==> config.mk <==
export PLATFORM = asap7
export DESIGN_NAME = seg_scan_flat
export DESIGN_NICKNAME = d
export VERILOG_FILES = /design/src/rtl/seg_scan_pkg.sv /design/src/rtl/seg_scan_if.sv /design/src/rtl/seg_scan_tick.sv /design/src/rtl/seg_scan.sv /design/src/flat_wrapper.sv
export SDC_FILE = /design/constraint.sdc
export NUM_CORES = 1
export LEC_CHECK = 0
export ABC_AREA = 1
export ABC_CLOCK_PERIOD_IN_PS = 540
export BUFFER_PORTS_ARGS = -buffer_cell BUFx2_ASAP7_75t_R
export CAP_MARGIN = 20
export CORE_MARGIN = 1.2
export CORE_UTILIZATION = 50
export CORNER = WC
export CTS_BUF_LIST = BUFx16f_ASAP7_75t_R
export DETAILED_ROUTE_END_ITERATION = 8
export PLACE_DENSITY = 0.76
export SLEW_MARGIN = 10
export SYNTH_ARGS = -nofsm -noshare
export SYNTH_HDL_FRONTEND = slang
export SYNTH_HIERARCHICAL = 1
export SYNTH_MINIMUM_KEEP_SIZE = 0
export SYNTH_SLANG_ARGS = --single-unit
==> constraint.sdc <==
# times in ps, capacitances in fF
create_clock -name clk -period 540 [get_ports clk]
set_input_delay 108 -clock clk [delete_from_list [all_inputs] [get_ports clk]]
set_output_delay 108 -clock clk [all_outputs]
set_load 0.5 [all_outputs]
==> src/rtl/seg_scan_pkg.sv <==
// Shared types, constants and helpers for the 7-segment digit scanner.
package seg_scan_pkg;

    // Per-slot phase: anodes dark while the decoder settles, then lit.
    typedef enum logic {
        ST_BLANK = 1'b0,
        ST_SHOW  = 1'b1
    } scan_state_t;

    // Segment and anode lines are active-low, so "off" is a 1.
    localparam logic SEG_OFF = 1'b1;

    // Counter/index width that stays at least one bit for tiny ranges.
    function automatic int unsigned clog2(input int unsigned n);
        return (n <= 2) ? 1 : $clog2(n);
    endfunction

endpackage

==> src/rtl/seg_scan_if.sv <==
// Digit data in, multiplexed display drive out.
// master = the clock logic that owns the digit values; slave = the scanner.
interface seg_scan_if
    import seg_scan_pkg::*;
#(
    parameter int NUM_DIGITS = 8
);
    localparam int IDX_W = clog2(NUM_DIGITS);

    logic [4*NUM_DIGITS-1:0] digits_i;
    logic [NUM_DIGITS-1:0]   dp_i;
    logic [NUM_DIGITS-1:0]   en_i;
    logic [3:0]              bcd_o;
    logic [NUM_DIGITS-1:0]   an_o;
    logic                    dp_o;
    logic [IDX_W-1:0]        digit_idx_o;
    logic                    frame_o;

    modport master (
        output digits_i, dp_i, en_i,
        input  bcd_o, an_o, dp_o, digit_idx_o, frame_o
    );

    modport slave (
        input  digits_i, dp_i, en_i,
        output bcd_o, an_o, dp_o, digit_idx_o, frame_o
    );

endinterface

==> src/rtl/seg_scan_tick.sv <==
// Slot timer: counts 0..SCAN_DIV-1 and flags the end of the blanking
// window and the last cycle of each digit slot.
module seg_scan_tick
    import seg_scan_pkg::*;
#(
    parameter int SCAN_DIV     = 100000,
    parameter int BLANK_CYCLES = 1000,
    parameter int CNT_W        = clog2(SCAN_DIV)
) (
    input  logic             clk,
    input  logic             rst,
    output logic [CNT_W-1:0] cnt,
    output logic             end_of_slot,
    output logic             blank_done
);

    localparam logic [CNT_W-1:0] CNT_LAST   = CNT_W'(SCAN_DIV - 1);
    localparam logic [CNT_W-1:0] BLANK_LAST = CNT_W'((BLANK_CYCLES == 0) ? 0 : BLANK_CYCLES - 1);

    assign end_of_slot = (cnt == CNT_LAST);
    assign blank_done  = (BLANK_CYCLES != 0) && (cnt == BLANK_LAST);

    // Free-running slot counter, restarted by reset.
    always_ff @(posedge clk) begin
        // NOTE: sequential state uses non-blocking assignments so every flop samples pre-edge values.
        if (rst) begin
            cnt <= '0;
        end else if (end_of_slot) begin
            cnt <= '0;
        end else begin
            cnt <= cnt + CNT_W'(1);
        end
    end

endmodule

==> src/rtl/seg_scan.sv <==
// Time-multiplexed scanner for a common-anode multi-digit 7-segment display.
// Drives one BCD nibble and one active-low anode per slot, with a dark gap at
// the start of every slot; digit data is frozen once per frame.
module seg_scan
    import seg_scan_pkg::*;
#(
    parameter int NUM_DIGITS   = 8,
    parameter int SCAN_DIV     = 100000,
    parameter int BLANK_CYCLES = 1000
) (
    input  logic     clk,
    input  logic     rst,
    seg_scan_if.slave bus
);

    localparam int IDX_W = clog2(NUM_DIGITS);
    localparam int CNT_W = clog2(SCAN_DIV);

    localparam logic [IDX_W-1:0] IDX_LAST = IDX_W'(NUM_DIGITS - 1);
    localparam scan_state_t      ST_FIRST = (BLANK_CYCLES != 0) ? ST_BLANK : ST_SHOW;

    localparam bit CFG_OK = (NUM_DIGITS >= 2) && (SCAN_DIV >= 1) &&
                            (BLANK_CYCLES >= 0) && (BLANK_CYCLES < SCAN_DIV);

    generate
        if (!CFG_OK) begin : g_cfg_check
            $error("seg_scan: need NUM_DIGITS >= 2 and 0 <= BLANK_CYCLES < SCAN_DIV");
        end
    endgenerate

    // Slot position of the upcoming edge: cnt within the slot, idx_q the digit.
    logic [CNT_W-1:0] cnt;
    logic             end_of_slot;
    logic             blank_done;
    logic [IDX_W-1:0] idx_q;

    scan_state_t state_q, state_d;

    // Frozen copy of the digit data for the frame in progress.
    logic [NUM_DIGITS-1:0][3:0] snap_digits;
    logic [NUM_DIGITS-1:0]      snap_dp;
    logic [NUM_DIGITS-1:0]      snap_en;

    // Data visible to the current edge: the live inputs on the snapshot edge,
    // the frozen copy everywhere else, so slot 0 uses the fresh snapshot.
    logic [NUM_DIGITS-1:0][3:0] cur_digits;
    logic [NUM_DIGITS-1:0]      cur_dp;
    logic [NUM_DIGITS-1:0]      cur_en;
    logic                       frame_edge;

    logic [NUM_DIGITS-1:0] an_d;
    logic                  dp_d;

    seg_scan_tick #(
        .SCAN_DIV     (SCAN_DIV),
        .BLANK_CYCLES (BLANK_CYCLES),
        .CNT_W        (CNT_W)
    ) u_tick (
        .clk         (clk),
        .rst         (rst),
        .cnt         (cnt),
        .end_of_slot (end_of_slot),
        .blank_done  (blank_done)
    );

    assign frame_edge = (cnt == '0) && (idx_q == '0);

    // Select live or frozen digit data for this edge.
    always_comb begin
        cur_digits = snap_digits;
        cur_dp     = snap_dp;
        cur_en     = snap_en;
        if (frame_edge) begin
            cur_digits = bus.digits_i;
            cur_dp     = bus.dp_i;
            cur_en     = bus.en_i;
        end
    end

    // Phase FSM next state and the anode/dp drive for this edge.
    always_comb begin
        // NOTE: every output of this block gets a default first, so no path can infer a latch.
        state_d = state_q;
        an_d    = '1;
        dp_d    = SEG_OFF;
        case (state_q)
            ST_BLANK: begin
                if (blank_done) begin
                    state_d = ST_SHOW;
                end
            end
            ST_SHOW: begin
                an_d[idx_q] = ~cur_en[idx_q];
                dp_d        = ~(cur_dp[idx_q] & cur_en[idx_q]);
                if (end_of_slot && (BLANK_CYCLES != 0)) begin
                    state_d = ST_BLANK;
                end
            end
            default: state_d = ST_FIRST;
        endcase
    end

    // Phase register and digit index, advanced at each slot wrap.
    always_ff @(posedge clk) begin
        if (rst) begin
            state_q <= ST_FIRST;
            idx_q   <= '0;
        end else begin
            state_q <= state_d;
            if (end_of_slot) begin
                idx_q <= (idx_q == IDX_LAST) ? '0 : idx_q + IDX_W'(1);
            end
        end
    end

    // Capture digit data once per frame, on the first edge of slot 0.
    always_ff @(posedge clk) begin
        // NOTE: the snapshot is a handful of flops, not a RAM, so it is reset to give a dark, known first frame.
        if (rst) begin
            snap_digits <= '0;
            snap_dp     <= '0;
            snap_en     <= '0;
        end else if (frame_edge) begin
            snap_digits <= bus.digits_i;
            snap_dp     <= bus.dp_i;
            snap_en     <= bus.en_i;
        end
    end

    // Registered display drive; no input reaches an output without a flop.
    always_ff @(posedge clk) begin
        if (rst) begin
            bus.bcd_o       <= '0;
            bus.an_o        <= '1;
            bus.dp_o        <= SEG_OFF;
            bus.digit_idx_o <= '0;
            bus.frame_o     <= 1'b0;
        end else begin
            bus.bcd_o       <= cur_digits[idx_q];
            bus.an_o        <= an_d;
            bus.dp_o        <= dp_d;
            bus.digit_idx_o <= idx_q;
            bus.frame_o     <= frame_edge;
        end
    end

endmodule

==> src/flat_wrapper.sv <==
// flat-port wrapper written by rule: the top's interface ports become plain ports
module seg_scan_flat import seg_scan_pkg::*;
#(
    parameter int NUM_DIGITS   = 8,
    parameter int SCAN_DIV     = 100000,
    parameter int BLANK_CYCLES = 1000
)
  (clk, rst, bus_digits_i, bus_dp_i, bus_en_i, bus_bcd_o, bus_an_o, bus_dp_o, bus_digit_idx_o, bus_frame_o);
  seg_scan_if #(.NUM_DIGITS(NUM_DIGITS)) bus_i ();
  input  logic clk;
  input  logic rst;
  input wire logic [$bits(bus_i.digits_i)-1:0] bus_digits_i;
  input wire logic [$bits(bus_i.dp_i)-1:0] bus_dp_i;
  input wire logic [$bits(bus_i.en_i)-1:0] bus_en_i;
  output wire logic [$bits(bus_i.bcd_o)-1:0] bus_bcd_o;
  output wire logic [$bits(bus_i.an_o)-1:0] bus_an_o;
  output wire logic [$bits(bus_i.dp_o)-1:0] bus_dp_o;
  output wire logic [$bits(bus_i.digit_idx_o)-1:0] bus_digit_idx_o;
  output wire logic [$bits(bus_i.frame_o)-1:0] bus_frame_o;
  assign bus_i.digits_i = bus_digits_i;
  assign bus_i.dp_i = bus_dp_i;
  assign bus_i.en_i = bus_en_i;
  assign bus_bcd_o = bus_i.bcd_o;
  assign bus_an_o = bus_i.an_o;
  assign bus_dp_o = bus_i.dp_o;
  assign bus_digit_idx_o = bus_i.digit_idx_o;
  assign bus_frame_o = bus_i.frame_o;
  seg_scan #(.NUM_DIGITS(NUM_DIGITS), .SCAN_DIV(SCAN_DIV), .BLANK_CYCLES(BLANK_CYCLES)) u_core (.clk(clk), .rst(rst), .bus(bus_i));
endmodule
==> asap7_excerpts/config.mk <==
# Some lines of asap7/config.mk
# A value set with ?= is a default, which the design's own settings replace.
export DONT_USE_CELLS          = *x1p*_ASAP7* *xp*_ASAP7*
export DONT_USE_CELLS          += SDF* ICG*
export MIN_ROUTING_LAYER       ?= M2
export MIN_CLK_ROUTING_LAYER   ?= M4
export MAX_ROUTING_LAYER       ?= M7
==> asap7_excerpts/tech.lef <==
# Some lines of asap7/lef/asap7_tech_1x_201209.lef
LAYER M1
  TYPE ROUTING ;
  DIRECTION VERTICAL ;
  PITCH 0.036 ;
  WIDTH 0.018 ;
END M1
LAYER M2
  TYPE ROUTING ;
  DIRECTION HORIZONTAL ;
  WIDTH 0.018 ;
  PITCH 0.045 0.036 ;
END M2
LAYER M3
  TYPE ROUTING ;
  DIRECTION VERTICAL ;
  PITCH 0.036 ;
  WIDTH 0.018 ;
END M3
LAYER M4
  TYPE ROUTING ;
  DIRECTION HORIZONTAL ;
  PITCH 0.048 ;
  WIDTH 0.024 ;
END M4
LAYER M5
  TYPE ROUTING ;
  DIRECTION VERTICAL ;
  PITCH 0.048 ;
  WIDTH 0.024 ;
END M5
LAYER M6
  TYPE ROUTING ;
  DIRECTION HORIZONTAL ;
  PITCH 0.064 ;
  WIDTH 0.032 ;
END M6
LAYER M7
  TYPE ROUTING ;
  DIRECTION VERTICAL ;
  PITCH 0.064 ;
  WIDTH 0.032 ;
  TYPE ROUTING ;
  DIRECTION VERTICAL ;
END M7
# Some lines of asap7/lef/asap7sc7p5t_28_R_1x_220121a.lef
SITE asap7sc7p5t
  CLASS CORE ;
  SIZE 0.054 BY 0.270 ;
END asap7sc7p5t
==> asap7_excerpts/setRC.tcl <==
# Some lines of asap7/setRC.tcl
# kohm/um and fF/um, for estimates until the routed wires are extracted.
set_layer_rc -layer M2 -resistance 4.62311E-02 -capacitance 1.84542E-01
set_layer_rc -layer M3 -resistance 3.63251E-02 -capacitance 1.53955E-01
set_layer_rc -layer M4 -resistance 2.03083E-02 -capacitance 1.89434E-01
set_layer_rc -layer M5 -resistance 1.93005E-02 -capacitance 1.71593E-01
set_layer_rc -layer M6 -resistance 1.18619E-02 -capacitance 1.76146E-01
set_layer_rc -layer M7 -resistance 1.25311E-02 -capacitance 1.47030E-01
set_wire_rc -signal -resistance 3.23151E-02 -capacitance 1.73323E-01
set_wire_rc -clock -resistance 5.13971E-02 -capacitance 1.44549E-01
==> asap7_excerpts/cells.lib <==
/* Parts of the Liberty data used for synthesis and timing (excerpt, values as in the source).
   Cells: for some kinds of gate, the type with the most total area after synthesis of run 1. It
   also covers part of the worst setup path after synthesis of run 1. Delay tables are given for
   some arcs of that path, cut to the rows and columns near its slews and loads. Further tables are
   examples, with their first few index points only. All files have the units and conditions of the
   first. Everything else is left out. */
/* asap7/lib/NLDM/asap7sc7p5t_INVBUF_RVT_SS_nldm_220122.lib.gz */
library (asap7sc7p5t_INVBUF_RVT_SS_nldm_211120) {
  delay_model : table_lookup;
  capacitive_load_unit (1,ff);
  leakage_power_unit : "1pW";
  time_unit : "1ps";
  voltage_unit : "1V";
  nom_temperature : 100;
  nom_voltage : 0.63;
  operating_conditions (PVT_0P63V_100C) {
    process : 1;
    temperature : 100;
    voltage : 0.63;
  }
  lu_table_template (delay_template_7x7_x1) {
    variable_1 : input_net_transition;
    variable_2 : total_output_net_capacitance;
  }
  cell (BUFx12f_ASAP7_75t_R) {
    area : 0.26244;
    pin (Y) {
      direction : output;
      function : "A";
      timing () {
        related_pin : "A";
        timing_sense : positive_unate;
        timing_type : combinational;
        cell_fall (delay_template_7x7_x1) {
          index_1 ("20, 40");
          index_2 ("5.76, 11.52");
          values ( \
            "29.0593, 32.5401", \
            "35.9052, 39.4659" \
          );
        }
      }
    }
    pin (A) {
      direction : input;
      capacitance : 2.17579;
    }
  }
}
/* asap7/lib/NLDM/asap7sc7p5t_OA_RVT_SS_nldm_211120.lib.gz */
library (asap7sc7p5t_OA_RVT_SS_nldm_211120) {
  lu_table_template (delay_template_7x7_x1) {
    variable_1 : input_net_transition;
    variable_2 : total_output_net_capacitance;
  }
  cell (OAI21x1_ASAP7_75t_R) {
    area : 0.11664;
    leakage_power () {
      value : 1909.21;
    }
    pin (Y) {
      direction : output;
      function : "(!A1 * !A2) + (!B)";
      timing () {
        related_pin : "A2";
        timing_sense : negative_unate;
        timing_type : combinational;
        cell_rise (delay_template_7x7_x1) {
          index_1 ("5, 10, 20, 40");
          index_2 ("0.72, 1.44, 2.88");
          values ( \
            "15.0176, 19.6374, 28.8024", \
            "16.3733, 20.9956, 30.1969", \
            "18.913, 23.5581, 32.7193", \
            "23.016, 28.2691, 37.8724" \
          );
        }
      }
    }
    pin (A1) {
      direction : input;
      capacitance : 1.02824;
    }
    pin (A2) {
      direction : input;
      capacitance : 0.874367;
    }
    pin (B) {
      direction : input;
      capacitance : 1.16756;
    }
  }
}
/* asap7/lib/NLDM/asap7sc7p5t_SEQ_RVT_SS_nldm_220123.lib */
library (asap7sc7p5t_SEQ_RVT_SS_nldm_220123) {
  power_lut_template (passive_power_template_7x1) {
    variable_1 : input_transition_time;
  }
  cell (DFFHQNx1_ASAP7_75t_R) {
    area : 0.2916;
    leakage_power () {
      value : 3148.24;
    }
    pin (QN) {
      direction : output;
      function : "IQN";
    }
    pin (CLK) {
      direction : input;
      capacitance : 0.446638;
      internal_power () {
        when : "(!D * !QN)";
        fall_power (passive_power_template_7x1) {
          index_1 ("5, 10");
          values ( \
            "0.451302, 0.449199" \
          );
        }
      }
    }
    pin (D) {
      direction : input;
      capacitance : 0.524726;
    }
    ff (IQN,IQNN) {
      clocked_on : "CLK";
      next_state : "!D";
    }
  }
}
/* asap7/lib/NLDM/asap7sc7p5t_SIMPLE_RVT_SS_nldm_211120.lib.gz */
library (asap7sc7p5t_SIMPLE_RVT_SS_nldm_211120) {
  lu_table_template (delay_template_7x7_x1) {
    variable_1 : input_net_transition;
    variable_2 : total_output_net_capacitance;
  }
  cell (NAND2x1_ASAP7_75t_R) {
    area : 0.08748;
    leakage_power () {
      value : 1019.9;
    }
    pin (Y) {
      direction : output;
      function : "(!A) + (!B)";
    }
    pin (A) {
      direction : input;
      capacitance : 0.924899;
    }
    pin (B) {
      direction : input;
      capacitance : 0.924444;
    }
  }
  cell (NAND2x2_ASAP7_75t_R) {
    area : 0.1458;
    pin (Y) {
      direction : output;
      function : "(!A) + (!B)";
      timing () {
        related_pin : "A";
        timing_sense : negative_unate;
        timing_type : combinational;
        cell_rise (delay_template_7x7_x1) {
          index_1 ("40, 80");
          index_2 ("1.44, 2.88");
          values ( \
            "26.9107, 32.4294", \
            "36.1558, 43.7543" \
          );
        }
      }
    }
    pin (A) {
      direction : input;
      capacitance : 1.79122;
    }
    pin (B) {
      direction : input;
      capacitance : 1.91095;
    }
  }
  cell (NOR2x1_ASAP7_75t_R) {
    area : 0.08748;
    leakage_power () {
      value : 1352.53;
    }
    pin (Y) {
      direction : output;
      function : "(!A * !B)";
      timing () {
        related_pin : "A";
        timing_sense : negative_unate;
        timing_type : combinational;
        cell_fall (delay_template_7x7_x1) {
          index_1 ("40, 80, 160");
          index_2 ("0.72, 1.44, 2.88");
          values ( \
            "23.6587, 28.3449, 35.9602", \
            "32.5823, 38.8807, 49.1963", \
            "45.3184, 54.0087, 68.5181" \
          );
        }
      }
    }
    pin (A) {
      direction : input;
      capacitance : 0.940205;
    }
    pin (B) {
      direction : input;
      capacitance : 0.955654;
    }
  }
}
## Yosys cells after proc, flatten, opt, wreduce, memory -nomap -nowiden

Index checks and enable logic that the tools add are counted.

- Flip-flop bits (word level): 86
- Input port bits: 50
- Output and inout bits: 17
- Word-level logic and storage cells: 52

- Add/subtract/negate cells: 2
- $lt $le $gt $ge: 2
- Equality and inequality tests: 3
- Multiplexer cells: 15
- Bitwise operators: 6
- Reduce and logical (&&, ||, !) cells: 6

Operator list:

| operator | number |
|---|---|
| 32-bit two-way mux | 1 |
| 17-bit by 1-bit adder with 17-bit output (second input constant) | 1 |
| 17-bit by 10-bit == test with 1-bit output (second input constant) | 1 |
| 17-bit == test (second input constant) | 1 |
| 17-bit zero test | 1 |
| 8-bit two-way mux | 2 |
| 4-bit binary-select mux with 3-bit select | 1 |
| 8-bit NOT | 1 |
| 8-bit OR | 1 |
| 1-bit binary-select mux with 3-bit select | 2 |
| 1-bit two-way mux | 5 |
| 3-bit by 4-bit < comparator with 1-bit output (second input constant) | 1 |
| 4-bit two-way mux | 1 |
| 2-bit OR reduction | 2 |
| 3-bit by 1-bit adder with 3-bit output (second input constant) | 1 |
| 1-bit demux with 3-bit select | 1 |
| 3-bit == test (second input constant) | 1 |
| 3-bit by 1-bit greater-or-equal comparator with 1-bit output (second input constant) | 1 |
| 3-bit zero test | 1 |
| 3-bit two-way mux | 1 |
| 1-bit NOT | 3 |
| 1-bit logical AND | 2 |
| 1-bit case mux with 2 select lines | 1 |
| 1-bit bitwise AND | 1 |

## Logic depth before layout (Yosys ltp)

Gate-level depths: netlist of run 1.

- Word-level depth: 7
- Mapped depth: 13
- Depth with buffers taken out: 12

## By module

Netlist of run 1, hierarchy kept.

Modules (own cells, without submodules):

| module | times used | cells an instance | area an instance (sq um) | seq. area each (sq um) |
|---|---|---|---|---|
| seg_scan | 1 | 407 | 50.680 | 20.120 |
| seg_scan_tick | 1 | 131 | 16.592 | 4.957 |

## Worst setup path after synthesis of run 1

Ideal clock, no wire load.

- Path type: reg2reg
- Start: register u_core.u_tick.cnt[15]
- End: register, netlist name u_core/bus.bcd_o[1]
- Setup time: 30.0 ps
- Arrival: 480.2 ps
- Required time: 510.0 ps
- Slack: 29.8 ps
- Stages on the path, launching flop included: 13
- Buffers on the path: 2
- Period minus slack after synthesis: 510.2 ps
- Path through: DFFHQNx1 INVx1 NOR2x1 NAND2x1 NOR2x1 NAND2x1 NOR2x2 BUFx12f BUFx6f OA21x2 OAI21x1 OAI21x1 NAND2x2

- Word-level cells in the longest chain between the ends: 5

Ends and longest elaborated chain:

| element | line | RTL |
|---|---|---|
| start, declared | seg_scan_tick.sv:12 | `output logic [CNT_W-1:0] cnt,` |
| start signal, assigned | seg_scan_tick.sv:31 | `cnt <= cnt + CNT_W'(1);` |
| 17-bit zero test | seg_scan.sv:66 | `assign frame_edge = (cnt == '0) && (idx_q == '0);` |
| 1-bit logical AND | seg_scan.sv:66 |  |
| 32-bit two-way mux | -- |  |
| 4-bit binary-select mux with 3-bit select | seg_scan.sv:139 | `bus.bcd_o <= cur_digits[idx_q];` |
| 4-bit two-way mux (implied by the code) | seg_scan.sv:139 |  |

Every way passes these cells. The select of a mux whose other input is x is not followed.
A chain may end at the register's enable or synchronous reset.

## Final worst setup path of run 1

- Start: register u_core.u_tick.cnt[2]
- End: register, netlist name u_core/bus.dp_o

- Word-level cells in the longest chain between the ends: 7
- Elaborated cells between the ends (all ways): 10
- Classes of those cells: mux (6); bitwise (2); reduce/logical (2)

Ends and longest elaborated chain:

| element | line | RTL |
|---|---|---|
| 17-bit zero test * | seg_scan.sv:66 |  |
| 1-bit logical AND * | seg_scan.sv:66 |  |
| 8-bit two-way mux | -- |  |
| 1-bit binary-select mux with 3-bit select | seg_scan.sv:94 | `dp_d = ~(cur_dp[idx_q] & cur_en[idx_q]);` |
| 1-bit two-way mux (implied by the code) | seg_scan.sv:94 |  |
| 1-bit bitwise AND * | seg_scan.sv:94 |  |
| 1-bit NOT * | seg_scan.sv:94 |  |

Every way passes the cells marked *; elsewhere a longest branch is shown, timed or not. The select of a mux whose other input is x is not followed.

## Cells and area after synthesis of run 1, for the excerpt's cell types

Instances and area:

| cell type | number | area of all instances (sq um) |
|---|---|---|
| DFFHQNx1 | 86 | 25.078 |
| NOR2x1 | 84 | 7.348 |
| NAND2x1 | 70 | 6.124 |
| OAI21x1 | 29 | 3.383 |
| NAND2x2 | 7 | 1.021 |
| BUFx12f | 3 | 0.787 |
| types not in the excerpt (27) | 259 | 23.532 |
| total | 538 | 67.272 |

## Cell delays on the worst setup path before layout of run 1

Ideal clock, no wire load.

- Path type: reg2reg
- Clock arrival at the launching flip-flop: 0.0 ps

Arcs:

| cell type | timing arc | edges | slew at the input (ps) | load capacitance (fF) | arc delay (ps) |
|---|---|---|---|---|---|
| DFFHQNx1 | CLK to QN | rise to fall | 0.0 | 3.17 | 90.4 |
| INVx1 | A to Y | fall to rise | 57.7 | 3.96 | 49.9 |
| NOR2x1 | A to Y | rise to fall | 67.7 | 0.89 | 31.2 |
| NAND2x1 | A to Y | fall to rise | 29.8 | 2.08 | 33.0 |
| NOR2x1 | A to Y | rise to fall | 42.6 | 0.92 | 25.6 |
| NAND2x1 | B to Y | fall to rise | 24.3 | 4.40 | 43.3 |
| NOR2x2 | B to Y | rise to fall | 73.1 | 2.76 | 33.2 |
| BUFx12f | A to Y | fall to fall | 32.8 | 10.81 | 36.5 |
| BUFx6f | A to Y | fall to fall | 17.7 | 5.42 | 31.0 |
| OA21x2 | A2 to Y | fall to fall | 16.5 | 1.83 | 40.7 |
| OAI21x1 | A2 to Y | fall to rise | 19.9 | 0.87 | 19.9 |
| OAI21x1 | A2 to Y | rise to fall | 31.2 | 1.73 | 22.1 |
| NAND2x2 | A to Y | fall to rise | 40.0 | 0.52 | 23.4 |

- Arrival: 480.2 ps
- Required time: 510.0 ps
- Slack: 29.8 ps

==> results of run 1 <==
cells by family after synthesis:
group | count (synthesis) | synth area share, %
AND/OR/NAND/NOR | 210 | 30.2
AO/OA/AOI/OAI | 105 | 17.9
buffers and inverters | 128 | 12.4
XOR/XNOR | 9 | 2.17
flip-flops | 86 | 37.3
state kept, by name, summed over array words and instances, names as in the netlist:
signal and count:
u_core/snap_digits 32, u_core/u_tick/cnt 17, u_core/bus.an_o 8, u_core/snap_dp 8, u_core/snap_en 8, u_core/bus.bcd_o 4, u_core/bus.digit_idx_o 3, u_core/idx_q 3
u_core/bus.dp_o 1, u_core/bus.frame_o 1, u_core/state_q 1
where the power goes:
part | internal (mW) | total (mW) | switching, mW
logic | 0.0280 | 0.0610 | 0.0323
clock network | 0.0919 | 0.150 | 0.0582
registers | 0.164 | 0.170 | 0.00511
total | 0.284 | 0.381 | 0.0956
final timing paths:
| check | startpoint | end | slack, ps | cells past startpoint |
|---|---|---|---|---|
| worst max-delay path | u_core/u_tick/cnt[2] | u_core/bus.dp_o | 27 | 13 |
| worst min-delay path | bus_en_i[0] | u_core/snap_en[0] | 91 | 3 |
| worst max register to register | u_core/u_tick/cnt[2] | u_core/bus.dp_o | 27 | 13 |
| worst min register to register | u_core/snap_digits[19] | u_core/snap_digits[19] | 99 | 2 |
layer usage:
| layer | GRT usage [%] | part of all wire [%] | up-vias |
|---|---|---|---|
| M1 | - | - | 1792 |
| M2 | 17.3 | 41 | 2239 |
| M3 | 14.2 | 47 | 198 |
| M4 | 2.00 | 7.1 | 49 |
| M5 | 3.26 | 4.5 | 0 |
| M6 | 0 | 0 | 0 |
| M7 | 0 | 0 | - |
placed cells by master, fill, tap and decap left out, drive strengths merged:
cell type | Yosys | layout
OR3 | 1 | 1
BUF | 48 | 110
AO22 | 2 | 2
OA211 | 24 | 24
AO21 | 6 | 6
AND5 | 1 | 1
NAND3 | 8 | 8
NAND2 | 77 | 77
OAI21 | 29 | 29
AND4 | 3 | 3
AND3 | 10 | 10
XNOR2 | 1 | 1
NOR3 | 6 | 6
OR4 | 1 | 1
AOI22 | 10 | 10
INV | 80 | 87
NOR2 | 89 | 89
AOI21 | 12 | 12
OA21 | 22 | 22
AND2 | 14 | 14
XOR2 | 8 | 8
DFFHQN | 86 | 86
worst max-delay path, delay by kind of cell, from the launching register on:
kind,cells,cell delay [ps]
DFF,1,98
buffers and inverters,2,93
and+or+nand+nor,9,267
AOI/OAI and AO/OA,2,45
repair_timing:
action | CTS | global route
endpoints found under the setup margin | 0 | 5
hold buffers | 0 | 0
setup buffers | 0 | 5
resized for setup | 0 | 0
final cells by class:
type                            count  area share, %
Tap cell                           84           3.22
Inverter                           80           4.83
Multi-Input combinational cell    324           44.5
Clock inverter                      7          0.537
Sequential cell                    86           33.0
Clock buffer                        9           3.80
Timing Repair Buffer              101           10.1
through the flow:
| stage | hold slack (ps) | total power [mW] | area, um2 | util (%) | setup WS (ps) |
|---|---|---|---|---|---|
| finish | 91.4 | 0.381 | 76.0 | 58.0 | 26.6 |
| global route | 90.8 | 0.391 | 76.0 | 58.0 | 3.10 |
| CTS | 89.5 | 0.381 | 75.6 | 57.7 | 17.4 |
| detailed placement | 98.6 | 0.233 | 72.3 | 55.2 | 16.4 |
| global placement | 98.0 | 0.232 | 72.3 | 55.2 | 25.5 |
| floorplan | 96.3 | 0.231 | 67.3 | - | 29.8 |
==> results.md, run 1 <==
• **Leak Pwr** 899 nW
• **DP HPWL** 892 um
• **DRC Markers** 0
• **CTS tree** built
• **total length of routed M3 wires** 539 um
• **Detailed Route Iter0 Violations** 102
• **worst clock skew on the final layout** 4.76 ps
• **worst vdd rail ir drop** 0.00234 V
• **NumNets Final** 652
• **CTS clock-pin slew for the worst setup and hold paths** 16 ps
• **wire length of the first global-routing pass** 1880 um
• **detailed-router iteration count before antenna repair** 3
• **deepest level of the CTS H-tree** 3
• **critical path, cell by cell** INVx2 > NOR2x1 > NAND2x1 > NOR2x1 > NAND2x1 > NOR2x2 > BUFx2 > NOR2x1 > NOR2x1 > OAI21x1 > OAI21x1 > NAND2x1 > NAND2x1
• **die width** 14.0 um
• **Routed WL** 1150 um
• **detailed-route vias per instance** 6.19
• **critical path class** reg2reg
• **Core Footprint** 131 um2
• **FF/Latch Area** 25.1 um2
• **number of ports placed on the die boundary** 67
• **class of the worst hold path** in2reg
• **via count** 4278
• **die area** 196 um2
• **Post-synth top cells** 86 x DFFHQNx1_ASAP7_75t_R, 84 x NOR2x1_ASAP7_75t_R, 72 x INVx1_ASAP7_75t_R
• **max-cap viol count** 0
• **routed length on M2** 478 um
• **warnings from Yosys** 34
• **Post-DRT Antenna Nets** 0
• **Primary FF master, synth** DFFHQNx1_ASAP7_75t_R
• **highest net fanout along the worst path** 11
• **total clock sinks** 86
• **number of cells in the design after placement** 670
• **maximum number of pins on one net before global-route repair** 28
• **slowest cell delay on critical path** 98 ps
• **count of non-filler cells in the finished layout** 691
• **critical path required time** 597 ps
• **GR Util All Layers** 7.48%
• **synthesis-to-layout area growth** 13.0%
• **multi-input combinational cell area** 33.8 um2
• **mean cell area of the mapped netlist** 0.125 um2
• **dominant cell by count in the synthesized netlist** DFFHQNx1_ASAP7_75t_R
• **Final Wtd Congestion** 0.549
• **synth unique cells** 33
• **cell type with the largest total area after synthesis** DFFHQNx1_ASAP7_75t_R
• **cell with the largest stage delay on the worst path** DFFHQNx1_ASAP7_75t_R
• **net count after synthesis** 588
• **largest cells by area after synthesis** DFFHQNx1_ASAP7_75t_R 37%, NOR2x1_ASAP7_75t_R 11%, NAND2x1_ASAP7_75t_R 9.1%, OAI21x1_ASAP7_75t_R 5.0%, INVx1_ASAP7_75t_R 4.7%
• **top cell type's share of synthesized area** 37.3%
• **Worst Max-Slew Pin Slew** 265 ps
• **routed wire length on M4** 82 um
• **total global routing overflow** 0
• **Peak Freq** 1950 MHz
• **mean routed wirelength per cell** 1.67 um
• **worst rel slew slack** 17.3%
• **share of cells above drive strength 1** 33.6%
• **synthesized cell area** 67.3 um2
• **setup repair after global routing missed its margin** no
• **nature of the critical path endpoint** register
• **final count of hold timing violations** 0
• **clock period minus final worst setup slack** 513 ps
• **number of clock buffers inserted by TritonCTS** 9
• **Port Buffer Count** 66
• **fraction of registers with async set or reset after synthesis** 0%
• **proportion of synthesized chip area in sequential cells** 37.3%
• **overall die height** 14.0 um
• **total of flip-flops plus latches after synthesis** 86
• **Rows** 42
• **final worst path period share** 95.1%
• **setup TNS** 0 ps
• **insertion delay to the later sink of the worst-skew pair** 65 ps
• **startpoint kind of the worst setup timing path** register
• **Crit path arrival time** 570 ps
• **maximum buffer depth of the clock tree** 2
• **clock root buffer master** BUFx16f_ASAP7_75t_R
• **power per cell area** 5010 mW/mm2
• **final slew viol count** 0
• **run status** finished, final reports clean
• **effective utilization at floorplan** 51.3%
• **post-synthesis cell count** 538
• **vias in the first global route** 4126
• **Antenna Cells** 0
• **endpoints failing setup** 0
• **total of fill cells in the finished design** 680
Power figures use the tool's default switching activity.
==> inputs of run 2 (changes only) <==
--- a/config.mk
+++ b/config.mk
@@ -5,7 +5,6 @@
 export SDC_FILE = /design/constraint.sdc
 export NUM_CORES = 1
 export LEC_CHECK = 0
-export ABC_AREA = 1
 export ABC_CLOCK_PERIOD_IN_PS = 540
 export BUFFER_PORTS_ARGS = -buffer_cell BUFx2_ASAP7_75t_R
 export CAP_MARGIN = 20
@@ -21,3 +20,4 @@
 export SYNTH_HIERARCHICAL = 1
 export SYNTH_MINIMUM_KEEP_SIZE = 0
 export SYNTH_SLANG_ARGS = --single-unit
+export TNS_END_PERCENT = 5
==> run 2 against run 1 <==
  * First-iteration DRC count increased by 7.8%
  * Hold slack improved by 2.0 ps
  * Register-to-register slack got worse by 5 ps
  * Power increased by 7.2%
  * Combinational power increased by 3%
  * Non-clock buffer count unchanged
  * Wire length about the same
  * Clock skew decreased by 0.30 ps
  * Final cell count decreased by 8.8%
  * Area after synthesis decreased by 5.0%
  * Maximum frequency decreased by 1.1%
  * Die area decreased by 4.2%
==> results.md, run 2 <==
• **worst vdd rail ir drop** 0.00360 V, +54%
• **power per cell area** 5780 mW/mm2, +15%
• **Crit path arrival time** 573 ps, +3 ps
• **critical path class** reg2reg
• **detailed-route vias per instance** 6.76, +9.2%
• **via count** 4261, -0.40%
• **share of total power consumed by net switching** 23.1%, -2.0 points
• **setup repair after global routing missed its margin** no
• **Worst Max-Slew Pin Slew** 230 ps, -34.4 ps
• **tightest hold margin** 93.4 ps, +1.99 ps
• **Worst Reg-to-Reg Cells** 8, -5
• **run status** finished, final reports clean
• **max FFs per register** 32, unchanged
• **fraction of registers with async set or reset after synthesis** 0%, unchanged
• **post-CTS setup buffer count** 0, unchanged
• **critical path required time** 595 ps, -2 ps
• **total placed instance area** 66.7 um2, -7.7%
• **internal power consumption** 313 uW, +10%
• **Worst Hold Path EP** u_core/snap_digits[29]
• **clock root buffer master** BUFx16f_ASAP7_75t_R
• **worst rel slew slack** 28.0%, +11 points
• **final worst path period share** 96.1%, +1.0 points
• **synthesis-to-layout area growth** 10.5%
• **detailed-router iteration count before antenna repair** 4, +1
• **setup TNS** 0 ps, unchanged
• **final slew viol count** 0, unchanged
• **Port Buffer Count** 66, unchanged
• **vias in the first global route** 4042, -2.0%
• **highest net fanout along the worst path** 14, +3
• **Detailed Route Iter0 Violations** 110, +7.8%
• **part of the total power dissipated in combinational logic** 15.4%, -0.6 points
• **proportion of synthesized chip area in sequential cells** 39.3%, +2.0 points
• **worst clock skew on the final layout** 4.45 ps, -0.303 ps
• **most common cell after layout, fill and taps aside** BUFx2_ASAP7_75t_R
• **worst reg2reg setup slack** 21 ps, -5 ps
• **mean cell area of the mapped netlist** 0.123 um2, -1.6%
• **number of ports placed on the die boundary** 67, unchanged
• **number of cells in the design after placement** 615, -8.2%
• **count of non-filler cells in the finished layout** 630, -8.8%
• **Post-DRT Antenna Nets** 0, unchanged
• **synth unique cells** 33, unchanged
• **number of clock buffers inserted by TritonCTS** 9, unchanged
• **Leak Pwr** 895 nW, -0.51%
• **NumNets Final** 594, -8.9%
• **number of cells on the worst hold path** 2, -1
• **Final Wtd Congestion** 0.578, +5.3%
• **Core Footprint** 124 um2, -5.1%
• **maximum number of pins on one net before global-route repair** 55, +96%
• **Most flops, register** u_core/snap_digits
• **top cell type's share of synthesized area** 39.3%, +2.0 points
• **endpoints failing setup** 0, unchanged
• **total global routing overflow** 0, unchanged
• **Antenna Cells** 0, unchanged
• **dominant cell by count in the synthesized netlist** DFFHQNx1_ASAP7_75t_R
• **share of cells above drive strength 1** 42.2%, +8.5 points
• **insertion delay to the later sink of the worst-skew pair** 65 ps, about the same
• **DP HPWL** 838 um, -6.0%
• **total of flip-flops plus latches after synthesis** 86, unchanged
• **overall die height** 13.7 um, -2.1%
• **maximum buffer depth of the clock tree** 2, unchanged
• **CTS clock-pin slew for the worst setup and hold paths** 16 ps, about the same
• **Rows** 41, -2.4%
• **cell type with the largest total area after synthesis** DFFHQNx1_ASAP7_75t_R
• **worst hold start** bus_digits_i[29]
• **part of the power in registers** 42.6%, -1.9 points
• **deepest level of the CTS H-tree** 3, unchanged
• **GR Util All Layers** 7.35%, -0.13 points
• **max-cap viol count** 0, unchanged
• **CTS tree** built
• **switching power summed over all nets** 94.4 uW, -1.3%
• **net count after synthesis** 569, -3.2%
• **effective utilization at floorplan** 51.4%, about the same
• **startpoint kind of the worst setup timing path** register
• **synthesized cell area** 63.9 um2, -5.0%
• **startpoint of the lowest-slack register-to-register path** u_core/u_tick/cnt[12]
• **commonest non-fill, non-tap cells in the layout** 94 x BUFx2_ASAP7_75t_R, 85 x DFFHQNx1_ASAP7_75t_R, 67 x OA211x2_ASAP7_75t_R, 62 x INVx1_ASAP7_75t_R, 55 x NAND2x1_ASAP7_75t_R
• **final count of hold timing violations** 0, unchanged
• **Routed WL** 1150 um, about the same
• **largest cells by area after synthesis** DFFHQNx1_ASAP7_75t_R 39%, OA211x2_ASAP7_75t_R 12%, BUFx2_ASAP7_75t_R 7.8%, NAND2x1_ASAP7_75t_R 7.5%, OR3x1_ASAP7_75t_R 4.4%
• **post-synthesis cell count** 519, -3.5%
• **number of buffers added to fix hold violations after cts** 0, unchanged
• **Post-synth top cells** 86 x DFFHQNx1_ASAP7_75t_R, 68 x BUFx2_ASAP7_75t_R, 67 x OA211x2_ASAP7_75t_R
• **warnings from Yosys** 34, unchanged
• **Clock Power Share** 42.0%, +2.6 points
• **area of all placed cells without fillers** 70.6 um2, -7.1%
• **wire length of the first global-routing pass** 1860 um, -1.4%
• **die width** 13.7 um, -2.1%
• **leading registers by flop count** u_core/snap_digits: 32 flops, u_core/u_tick/cnt: 17 flops
• **mean routed wirelength per cell** 1.83 um, +9.8%
• **Primary FF master, synth** DFFHQNx1_ASAP7_75t_R
• **class of the worst hold path** in2reg
• **die area** 188 um2, -4.2%
• **DRC Markers** 0, unchanged
• **total clock sinks** 86, unchanged
• **Peak Freq** 1930 MHz, -1.1%
• **terminus of the critical flop-to-flop path** u_core/bus.bcd_o[3]
• **clock period minus final worst setup slack** 519 ps, +5.47 ps
• **nature of the critical path endpoint** register
[run 2: final cells by class]
type	count	area, um2
repair buffers	101	7.70
well taps	82	2.39
inverters	63	2.77
flip-flops and latches	86	25.1
fillers	652	53.7
clock buffers	11	3.53
clock inverters	4	0.292
multi-input cells	283	28.8
[run 2: cells by family (layout without fill, tap and decap cells)]
| kind of cell | count (synthesis) | after routing | synth area share, % |
|---|---|---|---|
| xor+xnor | 6 | 6 | 1.51 |
| flops | 86 | 86 | 39.3 |
| simple gates | 167 | 167 | 24.1 |
| compound gates | 110 | 110 | 19.4 |
| buf+inv | 150 | 179 | 15.7 |
[run 2: repair_timing]
| item | in CTS | in global routing |
|---|---|---|
| hold endpoints to repair | 0 | 0 |
| gates resized for setup | 0 | 1 |
| setup endpoints to repair | 0 | 1 |
[run 2: power by group through the flow]
stage	Clock [mW]	Combinational (mW)	Sequential, mW
after CTS	0.172	0.0626	0.174
after global routing	0.177	0.0662	0.174
final	0.171	0.0628	0.174
after detailed placement	0	0.0621	0.178
after floorplan	0	0.0643	0.177
after global placement	0	0.0615	0.177
[run 2: through the flow]
stage | setup slack (ps) | total power, mW | util [%]
2_1_floorplan | 13.0 | 0.241 | -
3_3_place_gp | 24.0 | 0.239 | 53.7
3_5_place_dp | 14.2 | 0.240 | 53.7
4_1_cts | 17.1 | 0.409 | 56.7
5_1_grt | 7.56 | 0.418 | 56.8
6_report | 21.2 | 0.408 | 56.8
[run 2: worst max path at each step]
stage                     cells past startpoint  slack [ps]                     end                   from
final                                         8          21     u_core/bus.bcd_o[3]  u_core/u_tick/cnt[12]
after global routing                          8           8     u_core/bus.bcd_o[1]  u_core/u_tick/cnt[12]
after CTS                                     8          17     u_core/bus.bcd_o[1]   u_core/u_tick/cnt[6]
after detailed placement                      8          14     u_core/bus.bcd_o[1]   u_core/u_tick/cnt[6]
after global placement                        8          24     u_core/bus.bcd_o[0]   u_core/u_tick/cnt[6]
after floorplan                              11          13  u_core/snap_digits[23]  u_core/u_tick/cnt[12]
[run 2: worst max-delay path, cell delays in order (launching register included)]
cell and delay [ps]:
DFFHQNx1_ASAP7_75t_R 78, INVx1_ASAP7_75t_R 27, OR4x1_ASAP7_75t_R 54, OR5x1_ASAP7_75t_R 87, BUFx2_ASAP7_75t_R 63, OR3x1_ASAP7_75t_R 55
OA211x2_ASAP7_75t_R 57, AO21x1_ASAP7_75t_R 32, OA211x2_ASAP7_75t_R 53
[run 2: metal layers]
layer / track usage [%] / wire, um
M2: 17.4 / 477
M3: 13.6 / 526
M4: 2.03 / 103
M5: 2.95 / 46
M6: 0 / 0
M7: 0 / 0
==> inputs of run 3 (changes only) <==
--- a/config.mk
+++ b/config.mk
@@ -8,12 +8,15 @@
 export ABC_CLOCK_PERIOD_IN_PS = 540
 export BUFFER_PORTS_ARGS = -buffer_cell BUFx2_ASAP7_75t_R
 export CAP_MARGIN = 20
+export CELL_PAD_IN_SITES_DETAIL_PLACEMENT = 1
+export CELL_PAD_IN_SITES_GLOBAL_PLACEMENT = 2
 export CORE_MARGIN = 1.2
-export CORE_UTILIZATION = 50
+export CORE_UTILIZATION = 37
 export CORNER = WC
 export CTS_BUF_LIST = BUFx16f_ASAP7_75t_R
 export DETAILED_ROUTE_END_ITERATION = 8
-export PLACE_DENSITY = 0.76
+export PLACE_DENSITY = 0.85
+export REMOVE_ABC_BUFFERS = 1
 export SLEW_MARGIN = 10
 export SYNTH_ARGS = -nofsm -noshare
 export SYNTH_HDL_FRONTEND = slang
==> run 3 against run 2 <==
  * Critical path depth unchanged
  * Register-to-register slack got worse by 6 ps
  * Global-route usage decreased by 0.79 points
==> results.md, run 3 (same netlist as run 2, synthesis figures left out) <==
• **die area** 241 um2, +29%
• **via count** 4310, +1.1%
• **Most flops, register** u_core/snap_digits
• **deepest level of the CTS H-tree** 3, unchanged
• **synthesis-to-layout area growth** 11.1%
• **tightest hold margin** 92.5 ps, -0.912 ps
• **run status** finished, final reports clean
• **highest net fanout along the worst path** 11, -3
• **GR Util All Layers** 6.56%, -0.79 points
• **Port Buffer Count** 66, unchanged
• **wire length of the first global-routing pass** 2080 um, +12%
• **detailed-router iteration count before antenna repair** 6, +2
• **Worst Hold Path EP** u_core/snap_digits[27]
• **share of cells above drive strength 1** 42.5%, +0.37 points
• **critical path class** reg2reg
• **CTS tree** built
• **source of the critical timing path** u_core/u_tick/cnt[6]
• **Worst Reg-to-Reg Cells** 8, unchanged
• **die width** 15.5 um, +13%
• **critical path required time** 594 ps, about the same
• **worst vdd rail ir drop** 0.00193 V, -46%
• **mean routed wirelength per cell** 2.00 um, +9.2%
• **Peak Freq** 1900 MHz, -1.2%
• **max-cap viol count** 0, unchanged
• **critical path, cell by cell** INVx1 > OR4x1 > OR4x1 > BUFx3 > OR3x1 > OA211x2 > AO21x1 > OA211x2
• **max FFs per register** 32, unchanged
• **detailed-route vias per instance** 6.62, -2.1%
• **number of ports placed on the die boundary** 67, unchanged
• **leading registers by flop count** u_core/snap_digits: 32 flops, u_core/u_tick/cnt: 17 flops
• **Post-DRT Antenna Nets** 0, unchanged
• **worst rel slew slack** 25.7%, -2.4 points
• **maximum number of pins on one net before global-route repair** 55, unchanged
• **cell with the largest stage delay on the worst path** OR4x1_ASAP7_75t_R
• **power per cell area** 5590 mW/mm2, -3.4%
• **final count of hold timing violations** 0, unchanged
• **NumNets Final** 600, +1.0%
• **class of the worst hold path** in2reg
• **most common cell after layout, fill and taps aside** BUFx2_ASAP7_75t_R
• **setup TNS** 0 ps, unchanged
• **setup repair after global routing missed its margin** no
• **DRC Markers** 0, unchanged
• **clock root buffer master** BUFx16f_ASAP7_75t_R
• **overall die height** 15.5 um, +13%
• **Antenna Cells** 0, unchanged
• **total global routing overflow** 0, unchanged
• **final slew viol count** 0, unchanged
• **commonest non-fill, non-tap cells in the layout** 104 x BUFx2_ASAP7_75t_R, 85 x DFFHQNx1_ASAP7_75t_R, 67 x OA211x2_ASAP7_75t_R, 64 x INVx1_ASAP7_75t_R, 55 x NAND2x1_ASAP7_75t_R
• **part of the total power dissipated in combinational logic** 15.6%, +0.2 points
• **worst clock skew on the final layout** 5.65 ps, +1.20 ps
• **insertion delay to the later sink of the worst-skew pair** 66 ps, about the same
• **Detailed Route Iter0 Violations** 85, -23%
• **worst reg2reg setup slack** 15 ps, -6 ps
• **terminus of the critical flop-to-flop path** u_core/bus.bcd_o[1]
• **internal power consumption** 302 uW, -3.5%
• **effective utilization at floorplan** 37.7%, -14 points
• **part of the power in registers** 43.9%, +1.3 points
• **Core Footprint** 169 um2, +36%
• **total of fill cells in the finished design** 1095, +68%
• **Final Wtd Congestion** 0.550, -4.8%
• **Routed WL** 1300 um, +13%
• **Clock Power Share** 40.5%, -1.5 points
• **Rows** 48, +17%
• **share of total power consumed by net switching** 23.6%, +0.43 points
• **Worst Max-Slew Pin Slew** 238 ps, +7.57 ps
• **number of cells on the worst hold path** 2, unchanged
• **number of clock buffers inserted by TritonCTS** 9, unchanged
• **CTS clock-pin slew for the worst setup and hold paths** 17 ps, about the same
• **endpoints failing setup** 0, unchanged
• **total clock sinks** 86, unchanged
• **maximum buffer depth of the clock tree** 2, unchanged
• **vias in the first global route** 4322, +6.9%
• **nature of the critical path endpoint** register
• **final worst path period share** 97.3%, +1.2 points
• **clock period minus final worst setup slack** 525 ps, +6.48 ps
• **DP HPWL** 953 um, +14%
• **final design utilization** 41.9%, -15 points
• **startpoint of the lowest-slack register-to-register path** u_core/u_tick/cnt[6]
• **worst hold start** bus_digits_i[27]
• **switching power summed over all nets** 93.4 uW, -1.1%
• **slowest cell delay on critical path** 108 ps, +21 ps
• **Leak Pwr** 895 nW, about the same
• **startpoint kind of the worst setup timing path** register
• **Crit path arrival time** 580 ps, +6 ps
==> run 3: cell types whose count changed in the layout (fill, tap and decap cells not counted), sizes merged <==
cell	previous run	this run
BUF	112	117
INV	67	69
==> run 3: critical path, delay by kind of cell, from the launching register on <==
kind                   cells  cell delay (ps)
AO/OA/AOI/OAI              3              141
buffers and inverters      2               76
flip-flops                 1               79
AND/OR/NAND/NOR            3              216
==> run 3: routing by layer <==
layer  wire [um]  global-route usage [%]  up-vias  share of wire (%)
M1             -                       -     1755                  -
M3           615                    12.7      165                 47
M2           558                    15.1     2339                 43
M5            53                    2.75        0                4.1
M4            74                    1.39       51                5.7
M7             0                       0        -                  0
M6             0                       0        0                  0
==> run 3: what timing repair did <==
item / in CTS / in global routing
endpoints found under the hold margin: 0 / 0
setup endpoints to repair: 1 / 9
gates resized for setup: 1 / 1
pin swaps: 0 / 1
hold buffers: 0 / 0
setup buffers: 0 / 2
==> run 3: layout make-up <==
class                   count  area [um2]  share of cell area, %
well taps                  96        2.80                   3.94
repair buffers            107        7.93                   11.2
clock inverters             6       0.321                  0.452
clock buffers              10        3.21                   4.52
flip-flops and latches     86        25.1                   35.4
multi-input cells         283        28.8                   40.6
inverters                  63        2.78                   3.92
==> run 3: through the flow <==
stage | cell area [um2] | worst slack [ps] | std cells | total power [mW]
finish | 71.0 | 14.7 | 651 | 0.396
global route | 71.0 | 0.644 | 651 | 0.407
CTS | 70.7 | 7.20 | 649 | 0.398
detailed placement | 67.2 | 6.47 | 633 | 0.239
global placement | 67.2 | 15.5 | 633 | 0.238
floorplan | 56.6 | -270 | 432 | 0.225
==> run 3: worst max-delay path by stage <==
stage | endpoint | slack, ps
final | u_core/bus.bcd_o[1] | 15
after floorplan | u_core/bus.bcd_o[0] | -270
after global placement | u_core/bus.bcd_o[3] | 15
after detailed placement | u_core/bus.bcd_o[1] | 6
after global routing | u_core/bus.bcd_o[1] | 0.6
after CTS | u_core/bus.bcd_o[1] | 7
==> run 3: power by group through the flow <==
stage               combinational (mW)  sequential, mW  clock (mW)
finish                          0.0620           0.174       0.161
global route                    0.0660           0.174       0.167
CTS                             0.0623           0.174       0.162
detailed placement              0.0619           0.177           0
global placement                0.0612           0.177           0
floorplan                       0.0486           0.177           0
